--- config.mk ---
export PLATFORM = ihp-sg13g2
export DESIGN_NAME = fwd_scoreboard
export DESIGN_NICKNAME = d
export VERILOG_FILES = /design/src/rtl/fwd_scoreboard.sv
export SDC_FILE = /design/constraint.sdc
export NUM_CORES = 1
export LEC_CHECK = 0
export ABC_AREA = 0
export BUFFER_PORTS_ARGS = -buffer_cell sg13g2_buf_2
export CAP_MARGIN = 20
export CORE_MARGIN = 35
export CORE_UTILIZATION = 43
export CTS_BUF_LIST = sg13g2_buf_4 sg13g2_buf_8 sg13g2_buf_16
export DETAILED_ROUTE_END_ITERATION = 10
export PLACE_DENSITY = 0.74
export SYNTH_ARGS = -nofsm -noshare
export SYNTH_HDL_FRONTEND = slang
export SYNTH_SLANG_ARGS = --single-unit
--- constraint.sdc ---
create_clock -name clk -period 4.4 [get_ports clk]
set_input_delay 0.88 -clock clk [delete_from_list [all_inputs] [get_ports clk]]
set_output_delay 0.88 -clock clk [all_outputs]
set_load 0.005 [all_outputs]
--- src/rtl/fwd_scoreboard.sv ---
// fwd_scoreboard -- operand forwarding and hazard unit for the register-read stage.
//
// Purpose:
//   Per read port, picks the youngest producer stage writing the source register
//   and forwards its value, or flags a hazard when that value is not ready yet.
//   A 32-bit scoreboard tracks long-latency writes (MUL/DIV, missed loads) that
//   are no longer visible in any stage. A watchdog raises a sticky hang flag
//   after TIMEOUT consecutive stall cycles.
//
// Ports:
//   clk, rst_n            clock (rising edge), async active-low reset
//   rs_addr_i             NREAD x 5    source register per read port
//   stage_rd_i            NSTAGE x 5   destination per producer stage (0 = youngest)
//   stage_wr_en_i         NSTAGE       stage writes the register file
//   stage_data_valid_i    NSTAGE       stage result available this cycle
//   stage_data_i          NSTAGE x XLEN stage result
//   issue_valid_i/rd_i/long_i          instruction leaving register-read
//   lret_valid_i/rd_i                  long-latency write-back
//   fwd_data_o            NREAD x XLEN forwarded value per port
//   fwd_sel_o             NREAD        1 = use fwd_data
//   stall_o               hold register-read
//   hang_o                sticky watchdog flag
//   stall_cycles_o        total stall cycles
//
// Optional feature macro: FWD_STALL_STATS_EN enables the stall_cycles counter;
// without it stall_cycles_o is tied to 0.

// Per-port forwarding selector: youngest matching stage wins.
module fwd_port #(
  parameter int XLEN   = 64,
  parameter int NSTAGE = 5
) (
  input  logic [4:0]                   rs_i,
  input  logic [NSTAGE-1:0][4:0]       st_rd_i,
  input  logic [NSTAGE-1:0]            st_wr_en_i,
  input  logic [NSTAGE-1:0]            st_dv_i,
  input  logic [NSTAGE-1:0][XLEN-1:0]  st_data_i,
  input  logic [31:0]                  pend_i,
  output logic                         sel_o,
  output logic [XLEN-1:0]              data_o,
  output logic                         hazard_o
);
  logic hit;

  always_comb begin
    hit      = 1'b0;
    sel_o    = 1'b0;
    data_o   = '0;
    hazard_o = 1'b0;
    for (int s = 0; s < NSTAGE; s++) begin
      if (!hit && st_wr_en_i[s] && (st_rd_i[s] != 5'd0) && (st_rd_i[s] == rs_i)) begin
        hit   = 1'b1;
        sel_o = 1'b1;
        // A matching stage without its data yet still claims the port:
        // older stages hold stale values for this register.
        if (st_dv_i[s]) data_o   = st_data_i[s];
        else            hazard_o = 1'b1;
      end
    end
    // Scoreboard only matters once no in-flight stage carries the register.
    if (!hit && (rs_i != 5'd0) && pend_i[rs_i]) hazard_o = 1'b1;
  end
endmodule

module fwd_scoreboard #(
  parameter int XLEN    = 64,
  parameter int NSTAGE  = 5,
  parameter int NREAD   = 2,
  parameter int TIMEOUT = 255
) (
  input  logic                     clk,
  input  logic                     rst_n,
  input  logic [NREAD*5-1:0]       rs_addr_i,
  input  logic [NSTAGE*5-1:0]      stage_rd_i,
  input  logic [NSTAGE-1:0]        stage_wr_en_i,
  input  logic [NSTAGE-1:0]        stage_data_valid_i,
  input  logic [NSTAGE*XLEN-1:0]   stage_data_i,
  input  logic                     issue_valid_i,
  input  logic [4:0]               issue_rd_i,
  input  logic                     issue_long_i,
  input  logic                     lret_valid_i,
  input  logic [4:0]               lret_rd_i,
  output logic [NREAD*XLEN-1:0]    fwd_data_o,
  output logic [NREAD-1:0]         fwd_sel_o,
  output logic                     stall_o,
  output logic                     hang_o,
  output logic [31:0]              stall_cycles_o
);
  localparam logic [15:0] TO = 16'(TIMEOUT);

  logic [NREAD-1:0][4:0]         rs;
  logic [NSTAGE-1:0][4:0]        st_rd;
  logic [NSTAGE-1:0][XLEN-1:0]   st_data;
  logic [NREAD-1:0][XLEN-1:0]    fwd_data;
  logic [NREAD-1:0]              hazard;

  logic [31:0] pend_q, pend_d;
  logic [15:0] wd_q, wd_d;
  logic        hang_q, hang_d;

  assign rs         = rs_addr_i;
  assign st_rd      = stage_rd_i;
  assign st_data    = stage_data_i;
  assign fwd_data_o = fwd_data;

  for (genvar i = 0; i < NREAD; i++) begin : g_port
    fwd_port #(.XLEN(XLEN), .NSTAGE(NSTAGE)) u_port (
      .rs_i       (rs[i]),
      .st_rd_i    (st_rd),
      .st_wr_en_i (stage_wr_en_i),
      .st_dv_i    (stage_data_valid_i),
      .st_data_i  (st_data),
      .pend_i     (pend_q),
      .sel_o      (fwd_sel_o[i]),
      .data_o     (fwd_data[i]),
      .hazard_o   (hazard[i])
    );
  end

  assign stall_o = |hazard;
  assign hang_o  = hang_q;

  // Scoreboard: clear first so a same-cycle set (newer op) wins.
  always_comb begin
    pend_d = pend_q;
    if (lret_valid_i) pend_d[lret_rd_i] = 1'b0;
    if (issue_valid_i && issue_long_i && !stall_o && (issue_rd_i != 5'd0))
      pend_d[issue_rd_i] = 1'b1;
    pend_d[0] = 1'b0;
  end

  // Watchdog: saturating count of consecutive stalls; hang latches on reaching TO.
  always_comb begin
    if (stall_o) wd_d = (wd_q >= TO) ? TO : wd_q + 16'd1;
    else         wd_d = 16'd0;
    hang_d = hang_q | (stall_o && (wd_d == TO));
  end

  always_ff @(posedge clk or negedge rst_n) begin
    if (!rst_n) begin
      pend_q <= '0;
      wd_q   <= '0;
      hang_q <= 1'b0;
    end else begin
      pend_q <= pend_d;
      wd_q   <= wd_d;
      hang_q <= hang_d;
    end
  end

`ifdef FWD_STALL_STATS_EN
  logic [31:0] stall_cycles_q, stall_cycles_d;

  assign stall_cycles_d = stall_o ? stall_cycles_q + 32'd1 : stall_cycles_q;

  always_ff @(posedge clk or negedge rst_n) begin
    if (!rst_n) stall_cycles_q <= '0;
    else        stall_cycles_q <= stall_cycles_d;
  end

  assign stall_cycles_o = stall_cycles_q;
`else
  assign stall_cycles_o = 32'd0;
`endif

endmodule

Word-level counts from Yosys, hierarchy flattened --
Index checks and enable logic that the tools add are counted.
Operators by class: mux-type cells 62, magnitude comparators 7, equal/unequal tests 11, add/sub/neg operators 1, reductions and logical operators 57, bitwise gates (word level) 4
Operator list (number):
- two-way mux 64 bit | 19
- two-way mux 32 bit | 2
- equality test 5 bit | 10
- nonzero test 5 bit | 8
- logical AND 1 bit | 37
- two-way mux 1 bit | 35
- AND 32 bit | 1
- two-way mux 16 bit | 2
- NOT 32 bit | 1
- OR 32 bit | 1
- < comparator 5 x 6 -> 1 bit, second input constant | 4
- adder 16 x 1 -> 16 bit, second input constant | 1
- equality test 16 x 8 -> 1 bit, second input constant | 1
- greater-or-equal comparator 16 x 8 -> 1 bit, second input constant | 1
- logical NOT 1 bit | 11
- binary-select mux 1 bit (select 5 bit) | 2
- demux 1 bit (select 5 bit) | 2
- greater-or-equal comparator 5 x 1 -> 1 bit, second input constant | 2
- OR reduction 2 bit | 1
- OR 1 bit | 1
Word-level totals: register bits after elaboration 48, input bits 380, word-level logic and storage cells 145

Logic depth before layout (Yosys ltp) --
Gate-level depths: netlist (run 1).
depth after elaboration 33, gate-level depth with buffers 11, depth with buffers taken out 7

Cells and area by module --
From an unflattened synthesis (run 1), not the netlist that was laid out.
Second synthesis, totals: cell total of the unflattened synthesis 984, area total of the unflattened synthesis 12593.1 µm²
By module, submodules not included:
- fwd_port | times used 2, area each 4580.1 µm², cells each 390
- fwd_scoreboard | times used 1, area each 3432.8 µm², cells each 204

Worst setup path after synthesis (run 1) --
OpenSTA, ideal clock, no wires.
path type input -> output, start input port rs_addr_i[0], end output port stall_o, slack 1.520 ns, cell stages on the path 11, data arrival time 2.000 ns, cell sequence buf_2 buf_8 mux4_1 mux2_1 nand3b_1 nand4_1 a22oi_1 buf_8 and2_1 buf_8 nand2_1
Between the ends: cells in the longest elaborated chain, start to end 28, elaborated cells on any way between the ends 44
Ends and longest elaborated chain:
- start: declaration | RTL line 73 | input logic [NREAD*5-1:0] rs_addr_i,
- equality test 5 bit | RTL line 51 | if (!hit && st_wr_en_i[s] && (st_rd_i[s] != 5'd0) && (st_rd_i[s] == rs_i)) begin
- logical AND 1 bit | RTL line 51
- two-way mux 1 bit | RTL line 51
- logical NOT 1 bit | RTL line 51
- logical AND 1 bit (3 in a row) | RTL line 51
- two-way mux 1 bit | RTL line 51
- logical NOT 1 bit | RTL line 51
- logical AND 1 bit (3 in a row) | RTL line 51
- (+5 left out)
- two-way mux 1 bit | RTL line 51
- logical NOT 1 bit | RTL line 51
- logical AND 1 bit (3 in a row) | RTL line 51
- two-way mux 1 bit | RTL line 51
- logical NOT 1 bit | RTL line 61 | if (!hit && (rs_i != 5'd0) && pend_i[rs_i]) hazard_o = 1'b1;
- logical AND 1 bit (2 in a row) | RTL line 61
- two-way mux 1 bit (*) | RTL line 61
- OR reduction 2 bit (*) | RTL line 120 | assign stall_o = |hazard;
- end: declaration | RTL line 85 | output logic stall_o,
Every way passes the cells marked *; elsewhere a longest branch is shown, timed or not. The select of a mux whose other input is x is not followed.

Worst setup path in the final report (run 1) --
start input port stage_rd_i[0], end output port fwd_data_o[90]
Between the ends: cells in the longest elaborated chain, start to end 24, elaborated cells on any way between the ends 33
Ends and longest elaborated chain:
- start: declaration | RTL line 74 | input logic [NSTAGE*5-1:0] stage_rd_i,
- nonzero test 5 bit | RTL line 51
- logical AND 1 bit | RTL line 51
- logical AND 1 bit (*) | RTL line 51
- two-way mux 1 bit | RTL line 51
- logical NOT 1 bit | RTL line 51
- logical AND 1 bit (3 in a row) | RTL line 51
- two-way mux 1 bit | RTL line 51
- logical NOT 1 bit | RTL line 51
- logical AND 1 bit (3 in a row) | RTL line 51
- two-way mux 1 bit | RTL line 51
- logical NOT 1 bit | RTL line 51
- logical AND 1 bit (3 in a row) | RTL line 51
- two-way mux 1 bit | RTL line 51
- logical NOT 1 bit | RTL line 51
- logical AND 1 bit (3 in a row) | RTL line 51
- two-way mux 64 bit (*) | RTL line 51
- end: declaration | RTL line 83 | output logic [NREAD*XLEN-1:0] fwd_data_o,
Every way passes the cells marked *; elsewhere a longest branch is shown, timed or not.

==> impl_summary.md, run 1 <==
Synthesis
The most used flip-flop cell after synthesis is dfrbpq_1. Counting flops and latches in the post-synthesis netlist gives 40. In this run, distinct cell masters in the synthesized netlist total 35. The share of synthesized area in the top cell type comes to 24.3%.

The sequential element share of the synthesized area is 12.3%. After synthesis the cells add up to 15,900 sq um. The dominant cell type by area after synthesis is nand3_1. In this run the mean area of a mapped cell was 11.2 sq um. In the synthesized netlist, the number of instances is 1,421. For this run, the number of Yosys warnings is 1. In the post-synthesis netlist, the biggest area contributors are nand3_1 (24%), dfrbpq_1 (12%), and2_1 (8.2%).

Route
The detailed-route vias per instance is 7.13. The routed via count is 14,100. The detailed-route wire length per cell is 40.6 microns.

The first routing iteration left 1,433 violations. Signal routing reaches up to Metal5. Wire segments on Metal4 add up to 7220 microns in the final route. The length of routed wiring on Metal2 is 34,500 microns. The final routed DRC violation total is 0.

The count of nets left with antenna violations once routing finished came out at 0. Wires add up to 80,400 microns. The Metal3 layer wire length in the routed design is 38,000 microns. The number of optimization iterations in the first detailed-route pass is 5.

Worst setup path
For the worst setup path, the data required time is 3.52 ns. The path type of the worst setup path is input pin to output pin. The critical path goes through buf_2 > nor4_2 > a221oi_1 > a22oi_1 > and2_1 > nor2b_1 > buf_8 > buf_2 > nand3_1 > nand3_1 > buf_2. The biggest cell delay along the critical path is 0.49 ns. STA classifies the critical path startpoint as an input pin. Along the worst path, the maximum fanout reaches 8. The number of buffers and inverters on the critical path is 4.

The cell seen most often among critical-path stages is buf_2. The signal arrival time at the worst endpoint is 2.83 ns. On the critical path the largest part of the delay comes from simple AND/OR/NAND/NOR gates. The worst-path cell with the longest stage delay is nor2b_1.

STA classifies the critical path endpoint as an output pin.

Clock network
The root buffer selected by CTS is buf_8. The tree built by TritonCTS fans out to 40 sinks. TritonCTS built the clock tree.

The maximum root-to-sink buffer count is 2. Clock-pin slew was measured on the worst setup and hold paths at 0.02 ns. The H-tree was split into 3 levels.

The number of buffers inserted to repair setup after CTS is 0. The later pin in the worst-skew pair is clocked with a latency of 0.17 ns. The total of cells resized after clock tree synthesis is 0. The quantity of hold-fixing buffers added after cts is 0. The number of clock buffers inserted by TritonCTS is 9.

Cells and area
The non-filler instance count after layout is 1,982. The fraction of the core area covered by cells at the end of the flow is 56.6%. The most common library cell in the layout ignoring fill and taps is buf_2. The synthesis-to-layout area growth is 29.3%. The area taken by multi-input logic gates is 11,800 sq um.

In the layout the commonest cells are buf_2 (515), nand3_1 (425), buf_1 (209). Summing all non-filler instances in the final layout gives an area of 20,500 sq um. The layout cell share with drive strength beyond 1 is 26.7%. The final-layout fill cell count is 2,222. The register cell area after layout is 1960 sq um.

At the end of the flow, the number of nets in the layout was 2,364. The number of antenna diodes in the final layout is 0.

Power and ir drop
The leakage dissipation is 1080 nW. The power density over the cells is 65.6 nW/um^2. Across the VDD grid, the largest voltage drop is 1.07 mV.

Global routing
The maximum number of pins on one net before global-route repair is 9. The number of global-route vias before repair is 13,100. The number of antenna violations at the first check in global routing is 0. The wire length of the first global-routing pass is 109,000 microns. Global routing used 14.3% of the available tracks.

Global routing finished with a remaining overflow of 0.

Die
The initial core utilization is 43.8%. From left edge to right edge, the die measures 262 microns. The die area is 68,700 sq um.

In this run the standard cell core region covers 36,300 sq um. Tap insertion was completed with 0 tapcells. Measured along the y axis, the die boundary spans 262 microns. The top-level port count is 544. The initialized floorplan defines 50 standard-cell rows.

Placed design
Buffers placed on the I/O ports in this run total 511. Detailed placement ended at an HPWL of 71,200 microns. The cell count after placement is 1,973.

The cell area after placement is 20,300 sq um. The placer congestion estimate is 0.677. The pre-CTS worst setup slack is 0.726 ns.

Timing
The relative slew slack is 76.4%. The final critical path takes up 84.3% of the cycle. The routed design could run at a clock period as short as 3.71 ns.

Setup repair after global routing left no endpoint under its margin. The clock skew after layout is 0.00296 ns. The final hold violation count came to 0. The setup slack after layout is 0.691 ns. The max-fanout violation count is 0.

The total of endpoints with negative setup slack in the final report is 0. The peak clock frequency supported by timing is 0.270 GHz. The number of pins with negative max-slew slack in the final report was 0. Adding up every negative setup slack in the final design gives 0 ns. At the pin with the least slew margin, the transition time is 0.591 ns.

Hold path
The path class of the tightest hold or removal check is flip-flop to flip-flop.

Job
The reported max-cap violation count is 0.

Run status
The run finished with clean final reports.
[metal layers]
metal,global-route usage (%),vias up
Metal5,0.294,-
Metal4,1.71,77
Metal3,24.2,1056
Metal2,31.9,6631
Metal1,-,6358
[sequential cells by signal, indices dropped and copies added (netlist names)]
register / flops
hang_o: 1
pend_q: 31
wd_q: 8
[path summary, 6_finish.rpt]
path | startpoint | end | slack [ns] | depth (start not counted)
max reg2reg | pend_q[2] | pend_q[22] | 2.20 | 11
max | stage_rd_i[0] | fwd_data_o[90] | 0.69 | 11
min reg2reg | pend_q[18] | pend_q[18] | 0.31 | 2
min in group asynchronous | rst_n | pend_q[10] | 0.95 | 1
min | pend_q[18] | pend_q[18] | 0.31 | 2
max in group asynchronous | rst_n | pend_q[2] | 2.75 | 4
[cell families after synthesis]
logic type / Yosys count / synth area share, %
buf+inv: 215 / 13.0
other cells: 1 / 0.0457
compound gates: 226 / 16.7
mux: 22 / 3.90
simple gates: 872 / 49.9
flops: 40 / 12.3
xor+xnor: 45 / 4.11
[report_power, final]
group / internal (mW) / total (mW) / switching (mW)
Clock: 0.150 / 0.238 / 0.0874
Combinational: 0.232 / 0.507 / 0.276
Sequential: 0.569 / 0.602 / 0.0326
[through the flow]
| step | hold WS [ns] | power [mW] |
|---|---|---|
| 4_1_cts | 0.307 | 1.33 |
| 3_3_place_gp | 0.284 | 1.08 |
| 3_5_place_dp | 0.300 | 1.10 |
| 5_1_grt | 0.321 | 1.40 |
| 2_1_floorplan | 0.272 | 0.886 |
| 6_report | 0.307 | 1.35 |
[tightest hold or removal path: stages (launching register included)]
cell and delay (ns):
dfrbpq_1 0.18, o21ai_1 0.05, o21ai_1 0.04
[final cells by class]
| class | instances | share of cell area (%) |
|---|---|---|
| Sequential cell | 40 | 9.55 |
| Inverter | 11 | 0.292 |
| Clock buffer | 9 | 1.03 |
| Tie cell | 32 | 1.13 |
| Multi-Input combinational cell | 1165 | 57.7 |
| Timing Repair Buffer | 725 | 30.3 |
[cells in the mapped netlist (5+ instances only)]
| cell type | count |
|---|---|
| buf_1 | 132 |
| or4_1 | 5 |
| and2_1 | 144 |
| buf_2 | 27 |
| mux4_1 | 11 |
| a21oi_1 | 5 |
| a221oi_1 | 86 |
| nor2_1 | 79 |
| nand3_1 | 425 |
| and4_1 | 9 |
| xor2_1 | 13 |
| or2_1 | 15 |
| mux2_1 | 11 |
| buf_8 | 13 |
| nand2_1 | 65 |
| nor3_1 | 21 |
| nand4_1 | 61 |
| inv_1 | 11 |
| nor4_1 | 14 |
| a22oi_1 | 66 |
| nand2b_1 | 9 |
| o21ai_1 | 66 |
| xnor2_1 | 32 |
| dfrbpq_1 | 40 |
| buf_4 | 31 |
| nor2b_1 | 12 |
(Power assumes the default switching activity.)
==> run 2: changes to the inputs <==
Clock period 4.4 ns to 3.8 ns, I/O delays scaled along.
==> run 2 against run 1 <==
Utilization grew 0.36 points. Highest routed layer unchanged. Critical path depth grew 2. Worst hold slack lost 0.0080 ns. Sequential share of layout area shrank 0.060 points. Combinational power grew 16%. Global-route usage is essentially flat. Critical path type unchanged. First-iteration DRC count shrank 7.3%. Clock skew grew 0.00071 ns. Final cell count grew 0.35%.
==> impl_summary.md, run 2 (synthesis results as in run 1) <==
Run status
The run finished with clean final reports.

Clock network
After clock tree synthesis, the clock-pin slew on the worst setup and hold paths is 0.03 ns. TritonCTS built the clock tree. After clock tree synthesis, the flow added hold-fix buffers numbering 0.

The root buffer selected by CTS is buf_8. After clock tree synthesis, the repair step resized 0 gates. The number of buffers inserted to repair setup after CTS is 0. The clock passes through at most 2 buffers. The number of clock buffers inserted by TritonCTS is 9.

At the later pin of the worst-skew pair, clock insertion delay measures 0.17 ns. CTS saw 40 sinks. The number of levels in the clock H-tree is 3.

Power and ir drop
VDD sags by at most 1.57 mV. The clock network fraction of design power is 17.7%. The leakage dissipation is 1070 nW. The cell internal power dissipation is 1.10 mW. The relative contribution of sequential cells to total power is 44.7%.

The part of the power in combinational logic is 37.6%. The power density over the cells is 75.8 nW/um^2. In this run switching power makes up 29.5% of total power. The power dissipated by switching net loads is 462 uW.

Route
The first TritonRoute pass finished after 5 iterations. The routed via count is 14,000. Dividing the detail-routed via count by the number of cells gives 7.04. After detailed routing, the average wire length per cell comes to 40.4 microns. The first routing iteration left 1,328 violations. For this run, design rule violations remaining after detail routing come to 0. The antenna violation net count after detailed routing is 0. Summed over all layers, the routed wires come to 80,300 microns.

Die
The initial utilization of the core area, before any placement, comes to 43.8%. The die extent in x is 262 microns. The die area is 68,700 sq um. The floorplan die height is 262 microns. The count of inserted tapcells is 0. The top-level port count is 544. The number of placement rows is 50.

The placeable core region is 36,300 sq um.

Worst setup path
The path type of the worst setup path is input pin to output pin. The worst register-to-register path begins at pend_q[6]. The biggest cell delay along the critical path is 0.26 ns.

The largest fanout on the critical path is 8. By instance count, the cell type seen most on the critical path is buf_2. The worst setup path is captured at an output pin. The signal arrival time at the worst endpoint is 2.65 ns. STA classifies the critical path startpoint as an input pin. Traced cell by cell, the critical path runs through buf_2 > buf_1 > or2_1 > a221oi_1 > a22oi_1 > and2_1 > nor2b_1 > buf_2 > buf_2 > buf_1 > nand3_1 > nand3_1 > buf_2.

The data required time at the worst endpoint is 3.04 ns. The largest individual stage delay along the critical path comes from the cell a221oi_1. In this run the worst setup path begins at rs_addr_i[5].

Cells and area
In the final layout, the share of cells above drive strength 1 is 27.5%. The most common library cell in the layout ignoring fill and taps is buf_2. The net count of the finished layout is 2,371. The number of diodes is 0.

Relative to the synthesized area, the layout overhead comes to 30.1%. The top cell types in the final layout, fill and taps aside, are buf_2 (528), nand3_1 (425), buf_1 (199). The register with the most flip-flops in the layout has 31 of them. The non-filler instance count after layout is 1,989.

The register with the most flip-flops is pend_q.

Timing
Setup slack on the critical path of the routed design comes to 0.385 ns. The relative slew slack is 83.3%. The post-route minimum period is 3.41 ns. The max-fanout violation count is 0. Static timing analysis puts the maximum clock frequency at 0.293 GHz. The final hold violation count is 0.

The total of endpoints with negative setup slack in the final report is 0. Setup repair after global routing left no endpoint under its margin. The slew at the pin closest to its max-slew limit is 0.419 ns. The ratio of final minimum period to clock period is 89.9%. For the final database, setup skew stands at 0.00368 ns.

The number of pins with negative max-slew slack in the final report is 0. The sum of negative setup slack is 0 ns.

Global routing
The number of antenna violations at the first check in global routing is 0. The number of global-route vias before repair came to 13,100. The maximum number of pins on one net before global-route repair is 9. The global route total overflow is 0. The wire length of the first global-routing pass is 109,000 microns. The total routing usage reported by global routing is 14.3%.

Hold path
The worst hold path startpoint is wd_q[7]. The path category of the worst min-delay check is flip-flop to flip-flop.

Placed design
The placed wire-length estimate after detailed placement is 71,200 microns. Once placement completed, the tool counted placed cells totaling 1,980. Routability-driven placement finished with a final weighted congestion of 0.690. The number of buffers added on ports is 511. At the placement stage, the worst setup path has a slack of 0.431 ns.

Job
Across the run, the number of max-cap violations was 0.
run 2: worst max-delay path, delay by kind of cell:
kind / cells / cell delay [ns]
buf+inv: 6 / 0.84
compound gates: 2 / 0.43
simple gates: 5 / 0.63
run 2: metrics by stage:
step / instance area [sq um] / util (%) / hold slack [ns] / total power, mW
after floorplan: 16100 / - / 0.272 / 1.03
after global placement: 20400 / 56.3 / 0.283 / 1.26
after detailed placement: 20400 / 56.3 / 0.290 / 1.27
after CTS: 20700 / 56.9 / 0.298 / 1.55
after global routing: 20700 / 56.9 / 0.322 / 1.64
final: 20700 / 56.9 / 0.299 / 1.57
run 2: routing by layer:
| layer | share of wire (%) | GRT usage, % | routed length, microns |
|---|---|---|---|
| Metal5 | 0.31 | 0 | 248 |
| Metal4 | 7.7 | 1.11 | 6210 |
| Metal3 | 48 | 24.4 | 38200 |
| Metal2 | 44 | 32.6 | 35600 |
run 2: worst paths after layout:
path	to	slack (ns)	cells after the start
setup / recovery	fwd_data_o[70]	0.39	13
hold / removal	wd_q[7]	0.30	2
setup reg to reg	pend_q[18]	1.98	10
hold reg to reg	wd_q[7]	0.30	2
max in group asynchronous	pend_q[11]	2.53	3
min in group asynchronous	pend_q[16]	0.78	1
run 2: final cells by class:
| cell class | count | area, sq um |
|---|---|---|
| Clock buffer | 9 | 212 |
| Sequential cell | 40 | 1960 |
| Multi-Input combinational cell | 1165 | 11800 |
| Inverter | 11 | 59.9 |
| Timing Repair Buffer | 732 | 6340 |
| Fill cell | 2241 | 15600 |
| Tie cell | 32 | 232 |
run 2: power by group through the flow:
stage,Combinational [mW],Sequential (mW),Clock [mW]
after global routing,0.632,0.706,0.298
after global placement,0.557,0.700,0
after detailed placement,0.569,0.704,0
after floorplan,0.340,0.685,0
after CTS,0.572,0.700,0.281
final,0.588,0.700,0.278
==> run 3: changes to the inputs <==
Settings changed: CORE_UTILIZATION 43 to 30, CTS_BUF_LIST sg13g2_buf_4 sg13g2_buf_8 sg13g2_buf_16 to unset, PLACE_DENSITY 0.74 to unset.
==> run 3 against run 2 <==
Power increased by 0.72%. Combinational power increased by 1%. Die area increased by 31%. First-iteration DRC count increased by 2.1%. Non-clock buffer count increased by 4.
==> impl_summary.md, run 3 (synthesis results as in run 1) <==
Run status
The run finished with clean final reports.

Timing
The sum of negative setup slack is 0 ns. The peak clock frequency supported by timing is 0.300 GHz. The setup slack after layout is 0.464 ns. The worst path needs 3.34 ns of the cycle, external delays included. The total of endpoints with negative setup slack in the final report is 0. The number of pins with negative max-slew slack in the final report is 0.

The slew at the pin closest to its max-slew limit is 0.472 ns. On the final layout, the worst clock skew is 0.00294 ns. The max-fanout violation count is 0. The relative slew slack is 81.2%. The final hold violation count is 0. Setup repair after global routing left no endpoint under its margin.

After layout, the worst path uses 87.8% of the clock period.

Cells and area
The number of flip-flops in the largest register is 31. The total non-filler cell area in the finished layout is 20,700 sq um. The area taken by multi-input logic gates is 11,800 sq um. In the layout the commonest cells are buf_2 (520), nand3_1 (425), buf_1 (211). Relative to the synthesized area, the layout overhead comes to 30.1%. Across the whole layout, storage elements account for 1960 sq um. After filler insertion, the fill cell instance count of the layout stands at 3,532. The number of diodes is 0. More flip-flops sit in one register than any other, and that register is pend_q.

The net count of the finished layout is 2,375. The layout cell share with drive strength beyond 1 is 27.0%. The most common library cell in the layout ignoring fill and taps is buf_2.

Power and ir drop
IR analysis of the VDD net gives a maximum drop of 2.02 mV. The leakage dissipation is 2050 nW. Summing internal, switching and leakage power gives 1.58 mW. In this run the power density over the cells is 76.4 nW/um^2.

Route
After detailed routing, the number of remaining DRC violations is 0. After detailed routing, no signal wire sits above Metal5. After detailed routing, the total wire length is 82,900 microns. Using the TritonRoute via totals, the vias-per-cell ratio works out to 7.01. The routed layout has 14,000 vias. Summed over all nets, wire length on Metal3 after detailed routing comes to 40,400 microns. The detailed router put a total of 36,100 microns of wire on Metal2. The count of nets left with antenna violations once routing finished came out at 0.

The sum of Metal4 wire segment lengths after detailed routing is 5930 microns. The number of optimization iterations in the first detailed-route pass is 5. The detailed-route wire length per cell is 41.6 microns. The detailed router finished its first iteration with 1,356 violations.

Worst setup path
The worst-path cell with the longest stage delay is and2_1. The reg2reg setup slack is 1.95 ns. The worst setup path is launched from an input pin. The worst setup path is captured at an output pin. STA puts the critical path data required time at 3.04 ns. The worst register-to-register path has a depth of 9. The startpoint identified for the worst register-to-register timing path is pend_q[6].

The cell family contributing the most delay on the critical path is buffers and inverters. The reg-to-reg endpoint is pend_q[26]. The signal arrival time at the worst endpoint is 2.58 ns. Walking the worst path, the cells encountered are buf_2 > buf_1 > xnor2_1 > and4_1 > and2_1 > and2_1 > buf_8 > buf_8 > buf_1 > a221oi_1 > nand3_1 > buf_2.

On the worst path, the slowest cell contributes a delay of 0.28 ns. Together, buffers and inverters on the worst path number 6. In this run the worst path has a maximum fanout of 8. The path type of the worst setup path is input pin to output pin.

Placed design
The number of buffers added on ports is 511. The pre-CTS worst setup slack is 0.375 ns. Summing all placed instances gives a cell area of 20,400 sq um. The placer congestion estimate is 0.659. The placed wire-length estimate after detailed placement is 73,000 microns.

Die
The number of placement rows is 60. The die is 300 microns tall. The top-level port count is 544. Across the placement rows, the number of tap cells is 0.

The placeable core region is 52,100 sq um. The die extent in x is 300 microns. The die area is 90,000 sq um. The initial core utilization is 30.4%.

Job
The tool flagged a number of max-cap violations equal to 0.

Clock network
The total of cells resized after clock tree synthesis is 0. The TritonCTS clock tree is built. After clock tree synthesis, the setup repair step added 0 buffers. The number of clock buffers inserted by TritonCTS is 9.

At the later pin of the worst-skew pair, clock insertion delay measures 0.17 ns. The tree is rooted in a buf_8. The number of hold buffers added after CTS was 0. The clock sink count is 40. The H-tree generated during clock tree synthesis spans 3 levels.

The clock transition at the registers of the reported paths is 0.03 ns. The maximum root-to-sink buffer count is 2.

Global routing
The number of global-route vias before repair is 13,300. Global routing finished with a remaining overflow of 0. Global routing used 11.2% of the available tracks. Entering global routing, the biggest net connects 9 pins. The number of antenna violations at the first check in global routing is 0. The wire length of the first global-routing pass is 111,000 microns.

Hold path
The cell depth of the worst min-delay path is 2. The hold-critical path endpoint is wd_q[7]. The startpoint identified for the worst hold timing path is wd_q[7]. The path category of the worst min-delay check is flip-flop to flip-flop.
[run 3: cell types whose count changed in the layout (fill, tap and decap cells not counted)]
cell,change
buf_8,-1
buf_4,+1
buf_1,+12
buf_2,-8
[run 3: per-layer routing]
| metal | track usage (%) | up-vias |
|---|---|---|
| Metal1 | - | 6382 |
| Metal2 | 24.6 | 6674 |
| Metal3 | 19.8 | 866 |
| Metal4 | 0.571 | 44 |
| Metal5 | 0.149 | - |
[run 3: worst max path at each step]
| stage | start | endpoint | slack [ns] | cells after the start |
|---|---|---|---|---|
| after floorplan | rs_addr_i[0] | stall_o | 1.16 | 11 |
| after global placement | stage_rd_i[0] | stall_o | 0.41 | 10 |
| after detailed placement | stage_rd_i[1] | stall_o | 0.37 | 10 |
| after CTS | stage_rd_i[1] | stall_o | 0.37 | 10 |
| after global routing | stage_rd_i[1] | stall_o | 0.23 | 10 |
| final | rs_addr_i[5] | fwd_data_o[109] | 0.46 | 12 |
[run 3: layout make-up]
type / instances / area share (%)
Multi-Input combinational cell: 1165 / 57.3
Timing Repair Buffer: 736 / 30.7
Sequential cell: 40 / 9.49
Tie cell: 32 / 1.12
Clock buffer: 9 / 1.03
Inverter: 11 / 0.290
[run 3: power by group]
part | switching (mW) | internal, mW
clock network | 0.106 | 0.174
logic | 0.323 | 0.270
registers | 0.0435 | 0.659
[run 3: metrics by stage]
stage,hold slack (ns),std cells,util [%]
2_1_floorplan,0.272,1452,-
3_3_place_gp,0.281,1984,39.2
3_5_place_dp,0.298,1984,39.2
4_1_cts,0.301,1993,39.6
5_1_grt,0.322,1993,39.6
6_report,0.299,1993,39.6
[run 3: worst min-delay path, cell delays in order, from the launching register on]
cell and delay [ns]:
dfrbpq_1 0.19, a21oi_1 0.05, a21oi_1 0.03
